This run uses the IHP SG13G2 PDK with a modified .lib file. The gates' delay, capacitance and power values were changed, so the results differ from those of the original IHP SG13G2. The other PDK files (.lef, .gds, wire RC) are unchanged.

[src/rtl/lsu_bus_ctrl.sv]
// lsu_bus_ctrl: load/store unit bridging the execute stage to a word-wide data bus.
// Each accepted request becomes one word-aligned bus transaction with byte strobes.
// Loads return sign/zero-extended data on dm.
// Optional bus-ack watchdog: define LSU_TIMEOUT_EN to enable (limit TIMEOUT_CYCLES).
module lsu_bus_ctrl #(
    parameter int unsigned TIMEOUT_CYCLES = 255
) (
    input  logic        cpu_clk,
    input  logic        cpu_rst,
    input  logic        ex_valid,
    output logic        ex_ready,
    input  logic        ex_mem_rd,
    input  logic        ex_mem_wr,
    input  logic [2:0]  ex_funct3,
    input  logic [31:0] ex_addr,
    input  logic [31:0] ex_wdata,
    output logic        bus_req,
    output logic        bus_we,
    output logic [31:0] bus_addr,
    output logic [3:0]  bus_wstrb,
    output logic [31:0] bus_wdata,
    input  logic        bus_ack,
    input  logic [31:0] bus_rdata,
    output logic [31:0] dm,
    output logic        lsu_done,
    output logic        access_err
);

    typedef enum logic [1:0] {StIdle, StReq, StResp} state_e;

    state_e      state_q;
    logic        ex_ready_q;
    logic        bus_req_q;
    logic        bus_we_q;
    logic [31:0] bus_addr_q;
    logic [3:0]  bus_wstrb_q;
    logic [31:0] bus_wdata_q;
    logic [31:0] dm_q;
    logic        lsu_done_q;
    logic        access_err_q;
    logic [2:0]  funct3_q;
    logic [1:0]  off_q;
    logic        is_load_q;

`ifdef LSU_TIMEOUT_EN
    localparam int unsigned CntW = (TIMEOUT_CYCLES > 255) ? $clog2(TIMEOUT_CYCLES + 1) : 8;
    localparam logic [CntW-1:0] CntLast = CntW'(TIMEOUT_CYCLES - 1);
    logic [CntW-1:0] cnt_q;
`else
    logic unused_timeout;
    assign unused_timeout = ^TIMEOUT_CYCLES;
`endif

    logic        accept;
    logic        fault;
    logic [3:0]  st_wstrb;
    logic [31:0] st_wdata;
    logic [7:0]  rd_byte;
    logic [15:0] rd_half;
    logic [31:0] ld_ext;

    // Request decode: acceptance, fault detection and store lane placement.
    always_comb begin
        accept = ex_valid & ex_ready_q & (ex_mem_rd | ex_mem_wr);
        fault  = ex_mem_rd & ex_mem_wr;
        if (ex_mem_rd && !(ex_funct3 inside {3'b000, 3'b001, 3'b010, 3'b100, 3'b101})) begin
            fault = 1'b1;
        end
        if (ex_mem_wr && !(ex_funct3 inside {3'b000, 3'b001, 3'b010})) begin
            fault = 1'b1;
        end
        if (ex_funct3[1:0] == 2'b01 && ex_addr[0]) begin
            fault = 1'b1;
        end
        if (ex_funct3[1:0] == 2'b10 && ex_addr[1:0] != 2'b00) begin
            fault = 1'b1;
        end
        case (ex_funct3[1:0])
            2'b00: begin
                st_wstrb = 4'b0001 << ex_addr[1:0];
                st_wdata = {4{ex_wdata[7:0]}};
            end
            2'b01: begin
                st_wstrb = ex_addr[1] ? 4'b1100 : 4'b0011;
                st_wdata = {2{ex_wdata[15:0]}};
            end
            default: begin
                st_wstrb = 4'b1111;
                st_wdata = ex_wdata;
            end
        endcase
    end

    // Load extension from the latched width code and byte offset.
    always_comb begin
        case (off_q)
            2'd0:    rd_byte = bus_rdata[7:0];
            2'd1:    rd_byte = bus_rdata[15:8];
            2'd2:    rd_byte = bus_rdata[23:16];
            default: rd_byte = bus_rdata[31:24];
        endcase
        rd_half = off_q[1] ? bus_rdata[31:16] : bus_rdata[15:0];
        case (funct3_q)
            3'b000:  ld_ext = {{24{rd_byte[7]}}, rd_byte};
            3'b100:  ld_ext = {24'h0, rd_byte};
            3'b001:  ld_ext = {{16{rd_half[15]}}, rd_half};
            3'b101:  ld_ext = {16'h0, rd_half};
            default: ld_ext = bus_rdata;
        endcase
    end

    // Transaction FSM with registered outputs.
    always_ff @(posedge cpu_clk) begin
        if (cpu_rst) begin
            state_q      <= StIdle;
            ex_ready_q   <= 1'b1;
            bus_req_q    <= 1'b0;
            bus_we_q     <= 1'b0;
            bus_addr_q   <= 32'h0;
            bus_wstrb_q  <= 4'h0;
            bus_wdata_q  <= 32'h0;
            dm_q         <= 32'h0;
            lsu_done_q   <= 1'b0;
            access_err_q <= 1'b0;
            funct3_q     <= 3'h0;
            off_q        <= 2'h0;
            is_load_q    <= 1'b0;
`ifdef LSU_TIMEOUT_EN
            cnt_q        <= '0;
`endif
        end else begin
            case (state_q)
                StIdle: begin
                    if (accept) begin
                        funct3_q   <= ex_funct3;
                        off_q      <= ex_addr[1:0];
                        is_load_q  <= ex_mem_rd;
                        ex_ready_q <= 1'b0;
                        if (fault) begin
                            // Faults skip the bus entirely.
                            state_q      <= StResp;
                            lsu_done_q   <= 1'b1;
                            access_err_q <= 1'b1;
                        end else begin
                            state_q     <= StReq;
                            bus_req_q   <= 1'b1;
                            bus_we_q    <= ex_mem_wr;
                            bus_addr_q  <= {ex_addr[31:2], 2'b00};
                            bus_wstrb_q <= ex_mem_wr ? st_wstrb : 4'h0;
                            bus_wdata_q <= ex_mem_wr ? st_wdata : 32'h0;
`ifdef LSU_TIMEOUT_EN
                            cnt_q       <= '0;
`endif
                        end
                    end
                end
                StReq: begin
                    if (bus_ack) begin
                        if (is_load_q) begin
                            dm_q <= ld_ext;
                        end
                        state_q    <= StResp;
                        bus_req_q  <= 1'b0;
                        lsu_done_q <= 1'b1;
`ifdef LSU_TIMEOUT_EN
                    end else if (cnt_q == CntLast) begin
                        state_q      <= StResp;
                        bus_req_q    <= 1'b0;
                        lsu_done_q   <= 1'b1;
                        access_err_q <= 1'b1;
                    end else begin
                        cnt_q <= cnt_q + 1'b1;
`endif
                    end
                end
                StResp: begin
                    state_q      <= StIdle;
                    ex_ready_q   <= 1'b1;
                    lsu_done_q   <= 1'b0;
                    access_err_q <= 1'b0;
                end
                default: begin
                    state_q <= StIdle;
                end
            endcase
        end
    end

    assign ex_ready   = ex_ready_q;
    assign bus_req    = bus_req_q;
    assign bus_we     = bus_we_q;
    assign bus_addr   = bus_addr_q;
    assign bus_wstrb  = bus_wstrb_q;
    assign bus_wdata  = bus_wdata_q;
    assign dm         = dm_q;
    assign lsu_done   = lsu_done_q;
    assign access_err = access_err_q;

endmodule
[config.mk]
export PLATFORM = ihp-sg13g2
export DESIGN_NAME = lsu_bus_ctrl
export DESIGN_NICKNAME = d
export VERILOG_FILES = /design/src/rtl/lsu_bus_ctrl.sv
export SDC_FILE = /design/constraint.sdc
export NUM_CORES = 1
export LEC_CHECK = 0
export BUFFER_PORTS_ARGS = -buffer_cell sg13g2_buf_2
export CAP_MARGIN = 25
export CORE_MARGIN = 20
export CORE_UTILIZATION = 48
export CTS_BUF_LIST = sg13g2_buf_8
export DETAILED_ROUTE_END_ITERATION = 12
export GPL_TIMING_DRIVEN = 0
export LIB_FILES = /design/modified/sg13g2_stdcell_typ_1p20V_25C.lib
export MAX_ROUTING_LAYER = Metal4
export PLACE_DENSITY = 0.79
export SKIP_LAST_GASP = 1
export SLEW_MARGIN = 20
export SYNTH_ARGS = -nofsm -noshare
export SYNTH_HDL_FRONTEND = slang
export SYNTH_SLANG_ARGS = --single-unit
[constraint.sdc]
create_clock -name cpu_clk -period 0.8 [get_ports cpu_clk]
set_input_delay 0.04 -clock cpu_clk [delete_from_list [all_inputs] [get_ports cpu_clk]]
set_output_delay 0.04 -clock cpu_clk [all_outputs]
set_load 0.05 [all_outputs]
[ihp-sg13g2_excerpts/config.mk]
# Some lines of ihp-sg13g2/config.mk
# The design's config.mk overrides what is set with ?=.
export DONT_USE_CELLS += \
sg13g2_lgcp_1 \
sg13g2_sighold \
sg13g2_slgcp_1 \
sg13g2_dfrbp_2
export MIN_ROUTING_LAYER    ?= Metal2
export MAX_ROUTING_LAYER    ?= Metal5
[ihp-sg13g2_excerpts/tech.lef]
# Some lines of ihp-sg13g2/lef/sg13g2_tech.lef
LAYER Metal2
  TYPE ROUTING ;
  DIRECTION VERTICAL ;
  PITCH 0.48 ;
  WIDTH 0.20 ;
END Metal2
LAYER Metal3
  TYPE ROUTING ;
  DIRECTION HORIZONTAL ;
  PITCH 0.42 ;
  WIDTH 0.20 ;
END Metal3
LAYER Metal4
  TYPE ROUTING ;
  DIRECTION VERTICAL ;
  PITCH 0.48 ;
  WIDTH 0.20 ;
END Metal4
LAYER Metal5
  TYPE ROUTING ;
  DIRECTION HORIZONTAL ;
  PITCH 0.42 ;
  WIDTH 0.20 ;
END Metal5
# Some lines of ihp-sg13g2/lef/sg13g2_stdcell.lef
SITE CoreSite
  CLASS CORE ;
  SIZE 0.48 BY 3.78 ;
END CoreSite
[ihp-sg13g2_excerpts/setRC.tcl]
# Some lines of ihp-sg13g2/setRC.tcl
# kohm/um and pF/um, for estimates until the routed wires are extracted.
set_layer_rc -layer Metal2 -resistance 2.53519E-03 -capacitance 1.69121E-04
set_layer_rc -layer Metal3 -resistance 1.54329E-03 -capacitance 1.82832E-04
set_layer_rc -layer Metal4 -resistance 6.31424E-04 -capacitance 1.66454E-04
set_layer_rc -layer Metal5 -resistance 6.84051E-04 -capacitance 8.57431E-05
set_wire_rc -signal -resistance 2.07259E-03 -capacitance 1.73072E-04
set_wire_rc -clock -resistance 2.48603E-03 -capacitance 1.44812E-04
[ihp-sg13g2_excerpts/modified/cells.lib]
/* Modified .lib (not the original IHP SG13G2 values) */
/* An excerpt, not the whole library; the values are the modified ones that the flow read. Cells:
   for some kinds of gate, the type with the most instances after synthesis (run 1). It also covers
   part of the worst setup path after synthesis (run 1). Some of that path's arcs have their delay
   table, with only the index points near the path's slews and loads. Further tables are examples,
   with their first few index points only. Other cells, attributes and tables are omitted. */
/* /design/modified/sg13g2_stdcell_typ_1p20V_25C.lib (modified) */
library (sg13g2_stdcell_typ_1p20V_25C) {
  delay_model : table_lookup;
  capacitive_load_unit (1,pf);
  leakage_power_unit : "1pW";
  time_unit : "1ns";
  voltage_unit : "1V";
  nom_voltage : 1.2;
  power_lut_template (POWER_7x7ds1) {
    variable_1 : input_transition_time;
    variable_2 : total_output_net_capacitance;
  }
  lu_table_template (TIMING_DELAY_7x7ds1) {
    variable_1 : input_net_transition;
    variable_2 : total_output_net_capacitance;
  }
  power_lut_template (passive_POWER_7x1ds1) {
    variable_1 : input_transition_time;
  }
  cell (sg13g2_a21oi_1) {
    area : 9.072;
    cell_leakage_power : 60.6728;
    pin (Y) {
      direction : "output";
      function : "!((A1*A2)+B1)";
      max_capacitance : 0.3;
      internal_power () {
        related_pin : "B1";
        rise_power (POWER_7x7ds1) {
          index_1 ("0.0186, 0.0966, 0.174");
          index_2 ("0.001, 0.0234");
          values ( \
            "0.00321898, 0.00386123", \
            "0.00313366, 0.00350401", \
            "0.0033547, 0.00339413" \
          );
        }
      }
    }
    pin (A1) {
      direction : "input";
      capacitance : 0.00352629;
    }
    pin (A2) {
      direction : "input";
      capacitance : 0.0035679;
    }
    pin (B1) {
      direction : "input";
      capacitance : 0.0033676;
    }
  }
  cell (sg13g2_a21oi_2) {
    area : 14.5152;
    pin (Y) {
      direction : "output";
      function : "!((A1*A2)+B1)";
      max_capacitance : 0.6;
      timing () {
        related_pin : "A2";
        timing_sense : negative_unate;
        timing_type : combinational;
        cell_rise (TIMING_DELAY_7x7ds1) {
          index_1 ("0.0186, 0.0966");
          index_2 ("0.001, 0.0468");
          values ( \
            "0.0367167, 0.133721", \
            "0.056555, 0.157576" \
          );
        }
      }
    }
    pin (A1) {
      direction : "input";
      capacitance : 0.00680126;
    }
    pin (A2) {
      direction : "input";
      capacitance : 0.00711393;
    }
    pin (B1) {
      direction : "input";
      capacitance : 0.00659893;
    }
  }
  cell (sg13g2_and2_1) {
    area : 9.072;
    pin (X) {
      direction : "output";
      function : "(A*B)";
      max_capacitance : 0.3;
      timing () {
        related_pin : "A";
        timing_sense : positive_unate;
        timing_type : combinational;
        cell_rise (TIMING_DELAY_7x7ds1) {
          index_1 ("0.174, 0.3294");
          index_2 ("0.001, 0.0234, 0.039");
          values ( \
            "0.0825316, 0.131235, 0.161493", \
            "0.103132, 0.153847, 0.183937" \
          );
        }
      }
    }
    pin (A) {
      direction : "input";
      capacitance : 0.00249171;
    }
    pin (B) {
      direction : "input";
      capacitance : 0.0024854;
    }
  }
  cell (sg13g2_and3_1) {
    area : 12.7008;
    cell_leakage_power : 131.996;
    pin (X) {
      direction : "output";
      function : "(A*B*C)";
      max_capacitance : 0.3;
    }
    pin (A) {
      direction : "input";
      capacitance : 0.00248501;
    }
    pin (B) {
      direction : "input";
      capacitance : 0.00246412;
    }
    pin (C) {
      direction : "input";
      capacitance : 0.00247203;
    }
  }
  cell (sg13g2_buf_1) {
    area : 7.2576;
    cell_leakage_power : 119.142;
    pin (X) {
      direction : "output";
      function : "A";
      max_capacitance : 0.3;
    }
    pin (A) {
      direction : "input";
      capacitance : 0.00199178;
    }
  }
  cell (sg13g2_buf_8) {
    area : 23.5872;
    pin (X) {
      direction : "output";
      function : "A";
      max_capacitance : 2.4;
      timing () {
        related_pin : "A";
        timing_sense : positive_unate;
        timing_type : combinational;
        cell_fall (TIMING_DELAY_7x7ds1) {
          index_1 ("0.0186, 0.0966");
          index_2 ("0.001, 0.1872");
          values ( \
            "0.0441286, 0.0900088", \
            "0.0701386, 0.116866" \
          );
        }
      }
    }
    pin (A) {
      direction : "input";
      capacitance : 0.00753789;
    }
  }
  cell (sg13g2_dfrbpq_1) {
    area : 48.9888;
    cell_leakage_power : 398.202;
    pin (Q) {
      direction : "output";
      function : "IQ";
      max_capacitance : 0.3;
      timing () {
        related_pin : "CLK";
        timing_sense : non_unate;
        timing_type : rising_edge;
        cell_rise (TIMING_DELAY_7x7ds1) {
          index_1 ("0.0186, 0.0966");
          index_2 ("0.039, 0.0648");
          values ( \
            "0.246331, 0.31317", \
            "0.281915, 0.348421" \
          );
        }
      }
    }
    pin (CLK) {
      direction : "input";
      capacitance : 0.00285277;
      internal_power () {
        rise_power (passive_POWER_7x1ds1) {
          index_1 ("0.0186, 0.0966");
          values ( \
            "0.0111573, 0.0107671" \
          );
        }
      }
    }
    pin (D) {
      direction : "input";
      capacitance : 0.00146221;
    }
    pin (RESET_B) {
      direction : "input";
      capacitance : 0.00523926;
    }
    ff (IQ,IQN) {
      clear : "RESET_B'";
      clocked_on : "CLK";
      next_state : "D";
    }
  }
  cell (sg13g2_inv_1) {
    area : 5.4432;
    cell_leakage_power : 41.5821;
    pin (Y) {
      direction : "output";
      function : "!(A)";
      max_capacitance : 0.3;
      timing () {
        related_pin : "A";
        timing_sense : negative_unate;
        timing_type : combinational;
        cell_rise (TIMING_DELAY_7x7ds1) {
          index_1 ("0.0186, 0.0966, 0.174");
          index_2 ("0.001, 0.0234, 0.039");
          values ( \
            "0.0131614, 0.054334, 0.0820077", \
            "0.0254934, 0.0815226, 0.110299", \
            "0.031654, 0.103059, 0.135192" \
          );
        }
      }
    }
    pin (A) {
      direction : "input";
      capacitance : 0.00341227;
    }
  }
  cell (sg13g2_mux2_1) {
    area : 18.144;
    cell_leakage_power : 165.047;
    pin (X) {
      direction : "output";
      function : "(!S*A0)+(S*A1)";
      max_capacitance : 0.3;
      timing () {
        related_pin : "A0";
        timing_sense : positive_unate;
        timing_type : combinational;
        cell_rise (TIMING_DELAY_7x7ds1) {
          index_1 ("0.0186, 0.0966");
          index_2 ("0.001, 0.0234");
          values ( \
            "0.0590995, 0.111927", \
            "0.0856657, 0.138743" \
          );
        }
      }
    }
    pin (A0) {
      direction : "input";
      capacitance : 0.00258591;
    }
    pin (A1) {
      direction : "input";
      capacitance : 0.00268269;
    }
    pin (S) {
      direction : "input";
      capacitance : 0.00469679;
    }
  }
  cell (sg13g2_nand2_1) {
    area : 7.2576;
    cell_leakage_power : 48.7474;
    pin (Y) {
      direction : "output";
      function : "!(A*B)";
      max_capacitance : 0.3;
      internal_power () {
        related_pin : "B";
        rise_power (POWER_7x7ds1) {
          index_1 ("0.0186, 0.0966");
          index_2 ("0.001, 0.0234");
          values ( \
            "0.00234014, 0.00251714", \
            "0.00215713, 0.00235383" \
          );
        }
      }
    }
    pin (A) {
      direction : "input";
      capacitance : 0.00259734;
    }
    pin (B) {
      direction : "input";
      capacitance : 0.00268031;
    }
  }
  cell (sg13g2_nand3_1) {
    area : 9.072;
    pin (Y) {
      direction : "output";
      function : "!(A*B*C)";
      max_capacitance : 0.3;
      timing () {
        related_pin : "B";
        timing_sense : negative_unate;
        timing_type : combinational;
        cell_fall (TIMING_DELAY_7x7ds1) {
          index_1 ("0.0186, 0.0966, 0.174");
          index_2 ("0.001, 0.0234, 0.039");
          values ( \
            "0.0346546, 0.122618, 0.183069", \
            "0.0515456, 0.144992, 0.205748", \
            "0.062684, 0.165497, 0.227313" \
          );
        }
      }
    }
    pin (A) {
      direction : "input";
      capacitance : 0.00259179;
    }
    pin (B) {
      direction : "input";
      capacitance : 0.00270854;
    }
    pin (C) {
      direction : "input";
      capacitance : 0.00268125;
    }
  }
  cell (sg13g2_nor2_1) {
    area : 7.2576;
    cell_leakage_power : 58.0465;
    pin (Y) {
      direction : "output";
      function : "!(A+B)";
      max_capacitance : 0.3;
    }
    pin (A) {
      direction : "input";
      capacitance : 0.00337515;
    }
    pin (B) {
      direction : "input";
      capacitance : 0.00324016;
    }
  }
  cell (sg13g2_nor3_1) {
    area : 9.072;
    pin (Y) {
      direction : "output";
      function : "!(A+B+C)";
      max_capacitance : 0.3;
      timing () {
        related_pin : "C";
        timing_sense : negative_unate;
        timing_type : combinational;
        cell_rise (TIMING_DELAY_7x7ds1) {
          index_1 ("0.0186, 0.0966");
          index_2 ("0.001, 0.0234");
          values ( \
            "0.0324323, 0.150983", \
            "0.0471575, 0.168339" \
          );
        }
      }
    }
    pin (A) {
      direction : "input";
      capacitance : 0.00334219;
    }
    pin (B) {
      direction : "input";
      capacitance : 0.00335471;
    }
    pin (C) {
      direction : "input";
      capacitance : 0.00321762;
    }
  }
  cell (sg13g2_o21ai_1) {
    area : 9.072;
    cell_leakage_power : 135.505;
    pin (Y) {
      direction : "output";
      function : "!((A1+A2)*B1)";
      max_capacitance : 0.3;
      timing () {
        related_pin : "A1";
        timing_sense : negative_unate;
        timing_type : combinational;
        cell_rise (TIMING_DELAY_7x7ds1) {
          index_1 ("0.0186, 0.0966");
          index_2 ("0.001, 0.0234");
          values ( \
            "0.0414417, 0.138649", \
            "0.0591159, 0.15874" \
          );
        }
      }
    }
    pin (A1) {
      direction : "input";
      capacitance : 0.003911;
    }
    pin (A2) {
      direction : "input";
      capacitance : 0.0038751;
    }
    pin (B1) {
      direction : "input";
      capacitance : 0.00372317;
    }
  }
  cell (sg13g2_or3_1) {
    area : 12.7008;
    cell_leakage_power : 93.8807;
    pin (X) {
      direction : "output";
      function : "(A+B+C)";
      max_capacitance : 0.3;
      timing () {
        related_pin : "A";
        timing_sense : positive_unate;
        timing_type : combinational;
        cell_rise (TIMING_DELAY_7x7ds1) {
          index_1 ("0.0186, 0.0966, 0.174");
          index_2 ("0.001, 0.0234");
          values ( \
            "0.0529362, 0.108402", \
            "0.0864624, 0.142251", \
            "0.109256, 0.16594" \
          );
        }
      }
    }
    pin (A) {
      direction : "input";
      capacitance : 0.00230886;
    }
    pin (B) {
      direction : "input";
      capacitance : 0.00224959;
    }
    pin (C) {
      direction : "input";
      capacitance : 0.00213874;
    }
  }
  cell (sg13g2_tiehi) {
    area : 7.2576;
    cell_leakage_power : 41.2269;
    pin (L_HI) {
      direction : "output";
      function : "1";
    }
  }
}
The following results are with the modified .lib, not the original.
* The excerpt's cells in the synthesized netlist (run 1)
** Cells by type
- dfrbpq_1 :: number 111, area of all instances 5437.8 um^2
- nand2_1 :: number 100, area of all instances 725.8 um^2
- a21oi_1 :: number 81, area of all instances 734.8 um^2
- o21ai_1 :: number 60, area of all instances 544.3 um^2
- nand3_1 :: number 35, area of all instances 317.5 um^2
- buf_1 :: number 29, area of all instances 210.5 um^2
- a21oi_2 :: number 24, area of all instances 348.4 um^2
- mux2_1 :: number 15, area of all instances 272.2 um^2
- nor2_1 :: number 15, area of all instances 108.9 um^2
- inv_1 :: number 14, area of all instances 76.2 um^2
- buf_8 :: number 8, area of all instances 188.7 um^2
- and3_1 :: number 3, area of all instances 38.1 um^2
- or3_1 :: number 3, area of all instances 38.1 um^2
- nor3_1 :: number 3, area of all instances 27.2 um^2
- and2_1 :: number 2, area of all instances 18.1 um^2
- tiehi :: number 1, area of all instances 7.3 um^2
- types not in the excerpt (17) :: number 129, area of all instances 1637.6 um^2
- total :: number 633, area of all instances 10731.4 um^2

* Worst setup path after synthesis (run 1), arc by arc
Ideal clock, no wire load.
** Launch
- Path type :: reg-to-reg
- Clock arrival at the launching flip-flop :: 0.0000 ns
** Arc by arc
- dfrbpq_1 :: pins CLK to Q, transitions rise to rise, slew at the input 0.0000 ns, output load 0.0563 pF, arc delay 0.2828 ns
- and2_1 :: pins A to X, transitions rise to rise, slew at the input 0.2186 ns, output load 0.0116 pF, arc delay 0.1118 ns
- nand3_1 :: pins B to Y, transitions rise to fall, slew at the input 0.0447 ns, output load 0.0074 pF, arc delay 0.0660 ns
- buf_8 :: pins A to X, transitions fall to fall, slew at the input 0.0578 ns, output load 0.0247 pF, arc delay 0.0631 ns
- nor3_1 :: pins C to Y, transitions fall to rise, slew at the input 0.0183 ns, output load 0.0067 pF, arc delay 0.0626 ns
- buf_4 :: pins A to X, transitions rise to rise, slew at the input 0.0751 ns, output load 0.0272 pF, arc delay 0.0859 ns
- buf_4 :: pins A to X, transitions rise to rise, slew at the input 0.0321 ns, output load 0.0279 pF, arc delay 0.0701 ns
- nand3_1 :: pins C to Y, transitions rise to fall, slew at the input 0.0316 ns, output load 0.0070 pF, arc delay 0.0637 ns
- a21oi_2 :: pins A2 to Y, transitions fall to rise, slew at the input 0.0555 ns, output load 0.0014 pF, arc delay 0.0471 ns
** End of the path
- Arrival time :: 0.8530 ns
- Required time :: 0.6888 ns
- Setup slack :: -0.1642 ns

The following results are with the modified .lib, not the original.
==> results.json, run 1 <==
{
  "wl_metal4_um": 1530,
  "power-per-cell-area_nw_per_um2": 818,
  "dieArea_um2": 35900,
  "die_h_um": 190,
  "yosys_warnings": 1,
  "metal2_length_um": 16100,
  "htree_levels": 4,
  "nNetsFinal": 1162,
  "clk_latency_ns": 0.15,
  "place_congestion": 0.747,
  "area_growth_pct": 49.5,
  "busiest_layer": "Metal2",
  "drv_fanout": 1,
  "startpoint_type": "register",
  "setup_viol": 82,
  "cp-end-kind": "register",
  "rsz0062_at_grt": "yes",
  "portBuffers": 203,
  "fin_ws_ns": -0.0958,
  "cts.sinks": 111,
  "use_metal2_pct": 27.3,
  "final_cells": 1056,
  "synth_cells": 633,
  "start_util_pct": 50.1,
  "final.min_clock_period_ns": 0.896,
  "path_clk_slew_ns": 0.02,
  "fp.dieW_um": 190,
  "via_per_inst": 5.64,
  "num_tap_cells": 0,
  "reg2reg_from": "ex_ready",
  "drive_gt1_share_pct": 41.3,
  "r2r_setup_slack_ns": -0.1,
  "grt.total_usage_pct": 15.1,
  "synth.distinct_cells": 33,
  "violations": "max-fanout violations, negative setup slack",
  "timing.fmax_mhz": 1120,
  "ctsHoldBuffers": 0,
  "fill_cells": 941,
  "metal3_usage_pct": 17.1,
  "crit_chain": "and2_2, nand3_1, or3_1, buf_8, buf_16, buf_16, buf_8, buf_16, nand2_2, a21oi_1",
  "syn_area_um2": 10700,
  "crit_top_cell": "buf_16",
  "wl_metal3_um": 13500,
  "worst_pin_slew_ns": 0.268,
  "worstHoldPathCells": 3,
  "fin_tns_setup_ns": -5.40,
  "cts-buffers-inserted": 17,
  "vdd_ir_drop_max_mv": 12.7,
  "wirelength_um": 31200,
  "design.core.area_um2": 21400,
  "p_leak_nw": 382,
  "finalClockSkew_ns": 0.00819,
  "r2r-end": "bus_addr[31]",
  "maxCapViolations": 0,
  "crit_slowest_cell": "dfrbpq_2",
  "globalRoutemetal4Util_pct": 0.397,
  "num_rows": 38,
  "cp_slowest_stage_delay_ns": 0.17,
  "syn_area_per_cell_um2": 17.0,
  "seq_area_frac_synth_pct": 50.7,
  "grt-ovfl-total": 0,
  "hpwl_um": 24100,
  "fin_crit_sh_pct": 112,
  "critical_path_arrival_ns": 0.93,
  "slew_headroom_pct": 89.3,
  "root_buffer": "buf_8",
  "vias": 5957,
  "grt_pass1_wl_um": 43700,
  "critPathMaxFanout": 5,
  "antenna_found_initial": 0,
  "whs_endpoint": "bus_addr[15]",
  "worst_r2r_path_depth": 10,
  "grt_pass1_vias": 6040,
  "ios": 210,
  "drt-pass1-iter-count": 5,
  "dp_slack_ns": -0.495,
  "placed_cells": 995,
  "cts_buffer_depth": 2,
  "drc": 0,
  "drv_slew": 0,
  "min-delay-start": "ex_addr[15]",
  "required_ns": 0.84,
  "critical_path_class": "register to register",
  "cts_tree": "built",
  "detail_route.wl_per_cell_um": 29.5,
  "n_antenna_cell": 0,
  "hp-class": "primary input to register",
  "drt-initial-drc-count": 440,
  "ys_ff_latch": 111,
  "ant_nets": 0,
  "hold_viol_final": 0,
  "grt_max_degree": 17,
  "status": "finished with violations"
}
## area by class of cell
class,count,area [um2],share of cell area (%)
buffer,52,925,5.77
clock buffer,17,401,2.50
clock inverter,1,5.44,0.0339
inverter,14,78.0,0.486
multi-input combinational,446,4700,29.3
sequential,111,5450,34.0
tie,113,820,5.11
timing repair buffer,302,3660,22.8
## layout by cell type, fill, tap and decap left out, types with 2 or more instances in the layout
cell type  Yosys  final
nand2_2       22     49
buf_1         29     69
nor2_2         2      7
buf_4          6     10
a21oi_1       81     42
dfrbpq_1     111    106
o21ai_1       60     60
a21oi_2       24     63
nand4_1        2      2
nor2b_2        0      3
dfrbpq_2       0      5
or3_1          3      3
nor3_1         3      2
buf_2         11    216
buf_16         6     27
tielo          1      2
inv_1         14     14
and3_1         3      2
nand2b_1      17     17
a221oi_1       8      8
nor2_1        15     10
nand2_1      100     73
or2_1          3      3
a22oi_1       21     21
nor2b_1       11      8
a21o_1        14     14
buf_8          8     49
nand3_1       35     35
mux2_1        15     15
tiehi          1    111
## per-stage QoR
stage	util (%)	hold WS, ns	total power, mW	area (um2)
after global routing	74.8	-0.00114	13.5	16000
final	74.8	0.0127	13.1	16000
after detailed placement	64.1	0.168	9.66	13700
after CTS	70.6	0.00471	12.9	15100
after global placement	62.5	0.167	9.57	13400
after floorplan	-	0.120	9.07	11600
## synthesized netlist by cell type (all sizes together)
cell | number | area, um2
a21o | 14 | 178
nor2 | 17 | 131
a221oi | 8 | 116
nor4 | 2 | 21.8
nor2b | 11 | 99.8
or3 | 4 | 52.6
a21oi | 105 | 1080
nand4 | 2 | 21.8
a22oi | 21 | 228
nand3 | 35 | 318
tiehi | 1 | 7.26
o21ai | 60 | 544
tielo | 1 | 7.26
mux4 | 1 | 38.1
nor3 | 3 | 27.2
mux2 | 15 | 272
buf | 60 | 858
or2 | 4 | 38.1
and3 | 3 | 38.1
dfrbpq | 111 | 5440
nand2b | 17 | 154
inv | 14 | 76.2
nand2 | 122 | 965
and2 | 2 | 18.1
## registers in the layout, indices dropped and copies added, names as in the netlist
register	cells
bus_wdata	32
bus_addr	30
is_load_q	1
access_err	1
bus_we	1
lsu_done	1
bus_wstrb	4
bus_req	1
funct3_q	3
dm	32
ex_ready	1
off_q	2
state_q	2
## timing repair
action	in CTS	in global routing
setup endpoints to repair	102	98
setup buffers	27	28
pin swaps	43	46
gates resized for setup	135	96
## worst max-delay path by stage
stage	slack [ns]	cells past startpoint	end	start
after floorplan	-0.09	9	bus_addr[17]	ex_ready
after global placement	-0.07	7	dm[22]	off_q[1]
after detailed placement	-0.49	13	bus_wdata[26]	ex_mem_wr
after CTS	-0.09	10	bus_wdata[26]	ex_ready
after global routing	-0.12	8	bus_wdata[15]	ex_ready
final	-0.1	10	bus_addr[31]	ex_ready
## critical path: cells and delay by family, from the launching register on
family / cells / cell delay [ns]
and+or+nand+nor: 4 / 0.31
buffers and inverters: 5 / 0.26
DFF: 1 / 0.17
AOI/OAI and AO/OA: 1 / 0.04
## metal layers
metal,up-vias,part of all wire (%)
Metal1,3009,-
Metal2,2714,52
Metal3,234,43
Metal4,0,4.9
Metal5,-,0
## report_power, final
part | total [mW] | switching (mW) | internal, mW
Clock | 2.95 | 1.32 | 1.63
Combinational | 2.26 | 1.14 | 1.12
Sequential | 7.91 | 0.0685 | 7.84
## logic make-up (layout without fill, tap and decap cells)
kind of cell	count (synthesis)	after routing	share of synthesized area [%]
AOI/OAI and AO/OA	208	208	20.0
muxes	16	16	2.89
other	2	113	0.135
DFF	111	111	50.7
and+or+nand+nor	222	222	17.6
buffers and inverters	74	386	8.71
(Power assumes the default switching activity.)
==> run 2: changes to the inputs <==
--- a/config.mk
+++ b/config.mk
@@ -7,8 +7,7 @@
 export LEC_CHECK = 0
 export BUFFER_PORTS_ARGS = -buffer_cell sg13g2_buf_2
 export CAP_MARGIN = 25
-export CORE_MARGIN = 20
-export CORE_UTILIZATION = 48
+export CORE_UTILIZATION = 50
 export CTS_BUF_LIST = sg13g2_buf_8
 export DETAILED_ROUTE_END_ITERATION = 12
 export GPL_TIMING_DRIVEN = 0
==> constraint.sdc (replaced) <==
create_clock -name cpu_clk -period 0.9 [get_ports cpu_clk]
set_input_delay 0.045 -clock cpu_clk [delete_from_list [all_inputs] [get_ports cpu_clk]]
set_output_delay 0.045 -clock cpu_clk [all_outputs]
set_load 0.05 [all_outputs]
The following results are with the modified .lib, not the original.
==> results.json, run 2 (synthesis gave the netlist of run 1 again) <==
{
  "cp-end-kind": "register",
  "drv_slew": 0,
  "critical_path_class": "register to register",
  "vias": 5957,
  "maxCapViolations": 0,
  "grt_max_degree": 17,
  "setup_viol": 63,
  "cts_tree": "built",
  "num_tap_cells": 0,
  "design.core.area_um2": 21000,
  "start_util_pct": 51.2,
  "cts.sinks": 111,
  "p_leak_nw": 370,
  "antenna_found_initial": 0,
  "grt_pass1_vias": 6026,
  "drt-initial-drc-count": 431,
  "multi_input_comb_area_um2": 4570,
  "ant_nets": 0,
  "wl_metal4_um": 1540,
  "fin_crit_sh_pct": 108,
  "path_clk_slew_ns": 0.02,
  "portBuffers": 203,
  "cts_buffer_depth": 2,
  "wirelength_um": 30600,
  "vdd_ir_drop_max_mv": 14.8,
  "die_h_um": 182,
  "rsz0062_at_grt": "yes",
  "seq_area_um2": 5440,
  "clk_latency_ns": 0.15,
  "required_ns": 0.94,
  "hpwl_um": 23100,
  "wl_metal3_um": 12600,
  "final.min_clock_period_ns": 0.968,
  "htree_levels": 4,
  "grt-ovfl-total": 0,
  "root_buffer": "buf_8",
  "drv_fanout": 1,
  "drc": 0,
  "violations": "max-fanout violations, negative setup slack",
  "slew_headroom_pct": 89.6,
  "via_per_inst": 5.56,
  "worst_pin_slew_ns": 0.262,
  "metal2_length_um": 16400,
  "dieArea_um2": 32900,
  "ios": 210,
  "finalCoreUtilization_pct": 74.8,
  "nNetsFinal": 1164,
  "drive_gt1_share_pct": 36.9,
  "fin_ws_ns": -0.0677,
  "area_growth_pct": 46.2,
  "cts-buffers-inserted": 17,
  "place_congestion": 0.723,
  "final_common_cell": "buf_2",
  "finalClockSkew_ns": 0.00434,
  "fill_cells": 899,
  "grt.total_usage_pct": 16.1,
  "n_antenna_cell": 0,
  "grt_pass1_wl_um": 42900,
  "fp.dieW_um": 182,
  "startpoint_type": "register",
  "detail_route.wl_per_cell_um": 28.5,
  "drt-pass1-iter-count": 4,
  "critical_path_arrival_ns": 1.01,
  "timing.fmax_mhz": 1030,
  "fin_tns_setup_ns": -2.05,
  "hold_viol_final": 0,
  "status": "finished with violations",
  "critPathMaxFanout": 6,
  "layout_common_cells": "buf_2, tiehi, dfrbpq_1",
  "num_rows": 38,
  "power-per-cell-area_nw_per_um2": 746,
  "hp-class": "primary input to register"
}
-- run 2: cell types whose count changed in the layout (fill, tap and decap cells not counted), sizes merged --
cell	change
dlygate4sd3	+15
inv	+14
buf	-13
-- run 2: cell type report --
type                    count  share of cell area, %
plain buffers              57                   5.97
inverters                  14                  0.486
multi-input cells         446                   29.1
repair buffers            299                   21.4
clock inverters            15                  0.521
flip-flops and latches    111                   34.7
clock buffers              17                   2.56
tie cells                 113                   5.23
-- run 2: layer usage --
layer,up-vias,track usage (%),part of all wire [%]
Metal5,-,-,0
Metal3,231,17.3,41
Metal2,2689,30.2,54
Metal4,0,0.410,5.0
Metal1,3037,-,-
-- run 2: final timing paths --
| check | startpoint | end | slack, ns | depth (start not counted) |
|---|---|---|---|---|
| setup reg to reg | state_q[0] | bus_addr[2] | -0.07 | 12 |
| setup / recovery | state_q[0] | bus_addr[2] | -0.07 | 12 |
| hold reg to reg | bus_wdata[22] | bus_wdata[22] | 0.23 | 2 |
| hold / removal | ex_addr[22] | bus_addr[22] | 0.02 | 3 |
-- run 2: through the flow --
stage               setup WS, ns  power (mW)  std cells  area (um2)  hold slack [ns]
floorplan                 0.0100        8.06        744       11500            0.125
global placement         0.00498        8.50        947       13400            0.168
detailed placement        -0.406        8.59        995       13700            0.171
CTS                      -0.0622        11.5       1047       14900         0.000971
global route              -0.120        12.0       1072       15700         -0.00433
finish                   -0.0677        11.7       1072       15700           0.0151
-- run 2: repair_timing --
item                                   CTS  global route
pin swaps                               34            44
setup buffers                           21            13
resized for setup                       79            73
hold buffers                             0            15
endpoints found under the hold margin    0            15
setup endpoints to repair               97            98
-- run 2: worst max-delay path: stages, from the launching register on --
cell      delay [ns]
dfrbpq_1        0.16
buf_8           0.06
nor2_2          0.03
nand3_1         0.08
buf_8           0.07
or3_1           0.12
buf_8           0.06
buf_16          0.05
buf_2           0.06
buf_16          0.05
buf_1           0.04
nand2_1         0.03
a21oi_1         0.05
-- run 2: power by group --
part / switching (mW) / internal, mW
Sequential: 0.0564 / 6.96
Clock: 1.25 / 1.50
Combinational: 0.999 / 0.938
Total: 2.30 / 9.40
==> run 3: changes to the inputs <==
--- a/config.mk
+++ b/config.mk
@@ -5,10 +5,12 @@
 export SDC_FILE = /design/constraint.sdc
 export NUM_CORES = 1
 export LEC_CHECK = 0
+export ABC_AREA = 1
 export BUFFER_PORTS_ARGS = -buffer_cell sg13g2_buf_2
 export CAP_MARGIN = 25
 export CORE_UTILIZATION = 50
 export CTS_BUF_LIST = sg13g2_buf_8
+export CTS_CLUSTER_SIZE = 7
 export DETAILED_ROUTE_END_ITERATION = 12
 export GPL_TIMING_DRIVEN = 0
 export LIB_FILES = /design/modified/sg13g2_stdcell_typ_1p20V_25C.lib
The following results are with the modified .lib, not the original.
==> results.json, run 3 <==
{
  "antenna_found_initial": 0,
  "cts.sinks": 111,
  "violations": "max-fanout violations",
  "timing.fmax_mhz": 1180,
  "place_congestion": 0.736,
  "clk_latency_ns": 0.15,
  "drv_slew": 0,
  "vias": 5849,
  "worst_r2r_path_depth": 9,
  "drt-pass1-iter-count": 5,
  "synth.area.top_cells": "dfrbpq_1, nor2_1, o21ai_1, a21oi_1, nand2_1",
  "power_frac_seq_pct": 61.8,
  "seq_area_frac_synth_pct": 50.5,
  "final.min_clock_period_ns": 0.847,
  "htree_levels": 4,
  "path_clk_slew_ns": 0.02,
  "r2r-end": "dm[31]",
  "fin_crit_sh_pct": 94.1,
  "status": "finished with violations",
  "hpwl_um": 22000,
  "critical_path_class": "register to register",
  "combinationalPowerShare_pct": 15.6,
  "synth_ff_type": "dfrbpq_1",
  "worst_pin_slew_ns": 0.206,
  "detail_route.wl_per_cell_um": 23.7,
  "yosys_warnings": 1,
  "num_rows": 38,
  "slew_headroom_pct": 91.8,
  "die_h_um": 182,
  "drt-initial-drc-count": 383,
  "worstHoldPathCells": 3,
  "startpoint_type": "register",
  "root_buffer": "buf_8",
  "via_per_inst": 5.17,
  "syn_area_per_cell_um2": 14.5,
  "vdd_ir_drop_max_mv": 7.74,
  "critical_path_arrival_ns": 0.89,
  "p_sw_mw": 2.31,
  "power-per-cell-area_nw_per_um2": 796,
  "grt_max_degree": 17,
  "clkPwrFrac_pct": 22.6,
  "busiest_layer": "Metal2",
  "synth_cells": 741,
  "cp_slowest_stage_delay_ns": 0.20,
  "portBuffers": 205,
  "drive_gt1_share_pct": 26.9,
  "use_metal2_pct": 26.8,
  "synth_commonest_cells": "nor2_1, dfrbpq_1, nand2_1, o21ai_1, a21oi_1",
  "drv_fanout": 1,
  "crit_chain": "buf_8, buf_2, nor2_2, nand2_2, a21oi_2, buf_8, buf_4, nor2b_2, nor2_2",
  "n_antenna_cell": 0,
  "fp.dieW_um": 182,
  "synth_most_common_cell": "nor2_1",
  "start_util_pct": 51.2,
  "finalCoreUtilization_pct": 68.6,
  "total_power_mw": 11.5,
  "cts-buffers-inserted": 17,
  "grt.total_usage_pct": 15.0,
  "crit_slowest_cell": "dfrbpq_2",
  "layout_common_cells": "buf_2, nor2_1, tiehi",
  "cp-end-kind": "register",
  "critPathMaxFanout": 8,
  "required_ns": 0.94,
  "p_sw_share_pct": 20.1,
  "synth_top_area_share_pct": 50.5,
  "hold_viol_final": 0,
  "syn_area_um2": 10800,
  "hp-class": "primary input to register",
  "cts_buffer_depth": 2,
  "p_leak_nw": 374,
  "r2r_setup_slack_ns": 0.05,
  "grt_pass1_vias": 5989,
  "area_growth_pct": 34.1,
  "metal3_usage_pct": 17.3,
  "ios": 210,
  "drc": 0,
  "grt_pass1_wl_um": 40200,
  "dieArea_um2": 33000,
  "globalRoutemetal4Util_pct": 0.0815,
  "min-delay-start": "ex_addr[3]",
  "synth.distinct_cells": 32,
  "wirelength_um": 26800,
  "cts_tree": "built",
  "synth_top_area_cell": "dfrbpq_1",
  "design.core.area_um2": 21000,
  "grt-ovfl-total": 0,
  "maxCapViolations": 0,
  "holdWs_ns": 0.0162,
  "num_tap_cells": 0,
  "nNetsFinal": 1238,
  "finalClockSkew_ns": 0.00374,
  "fill_cells": 1116,
  "ant_nets": 0,
  "reg2reg_from": "funct3_q[1]",
  "internal_power_mw": 9.18,
  "setup_viol": 0,
  "whs_endpoint": "bus_addr[3]",
  "rsz0062_at_grt": "no",
  "final_common_cell": "buf_2",
  "ys_ff_latch": 111
}
run 3: worst max path at each step:
stage                     to  slack [ns]         from  cells past startpoint
3_5_place_dp          dm[27]       -0.24  funct3_q[1]                      9
5_1_grt        bus_wdata[19]      0.0007     ex_ready                     11
2_1_floorplan  bus_wdata[31]        0.05     ex_ready                     10
4_1_cts         bus_addr[20]       0.004   state_q[1]                     11
6_report              dm[31]        0.05  funct3_q[1]                      9
3_3_place_gp          dm[25]        0.03  funct3_q[1]                      9
run 3: cell families after synthesis:
family | Yosys count | share of synthesized area (%)
AOI/OAI and AO/OA | 144 | 12.3
buffers and inverters | 103 | 8.35
DFF | 111 | 50.5
muxes | 1 | 0.169
other | 2 | 0.135
and+or+nand+nor | 380 | 28.5
run 3: per-stage QoR:
step	area [um2]	setup TNS [ns]	cells	worst slack (ns)
6_report	14400	0	1132	0.0532
5_1_grt	14400	0	1132	0.000658
4_1_cts	14300	0	1122	0.00439
3_5_place_dp	13700	-6.41	1099	-0.236
3_3_place_gp	13400	0	1057	0.0304
2_1_floorplan	11600	0	852	0.0497
run 3: layer usage:
metal | wire length (um) | part of all wire, %
Metal5 | 0 | 0
Metal4 | 688 | 2.6
Metal3 | 12200 | 45
Metal2 | 13900 | 52
run 3: power by group through the flow:
stage | sequential (mW) | combinational [mW] | clock (mW)
floorplan | 7.38 | 0.890 | 0
global placement | 7.14 | 1.62 | 0
detailed placement | 7.14 | 1.69 | 0
CTS | 7.10 | 1.74 | 2.65
global route | 7.11 | 1.95 | 2.81
finish | 7.10 | 1.80 | 2.60
run 3: critical path: cells and delay by family, from the launching register on:
| kind | cells | cell delay (ns) |
|---|---|---|
| compound gates | 1 | 0.09 |
| buf+inv | 4 | 0.29 |
| flops | 1 | 0.20 |
| simple gates | 4 | 0.16 |
run 3: final cells by class:
| type | instances | area, um2 | area share [%] |
|---|---|---|---|
| Timing Repair Buffer | 262 | 2440 | 16.9 |
| Tie cell | 113 | 820 | 5.68 |
| Sequential cell | 111 | 5450 | 37.7 |
| Clock buffer | 17 | 401 | 2.78 |
| Multi-Input combinational cell | 525 | 4430 | 30.7 |
| Inverter | 54 | 318 | 2.20 |
| Clock inverter | 1 | 5.44 | 0.0377 |
| Buffer | 49 | 581 | 4.02 |
run 3: repair_timing:
action                                  4_1_cts  5_1_grt
pin swaps                                     2        5
hold buffers                                  4        6
hold endpoints to repair                      4        6
endpoints found under the setup margin       57       79
setup buffers                                 1        4
resized for setup                            20       12
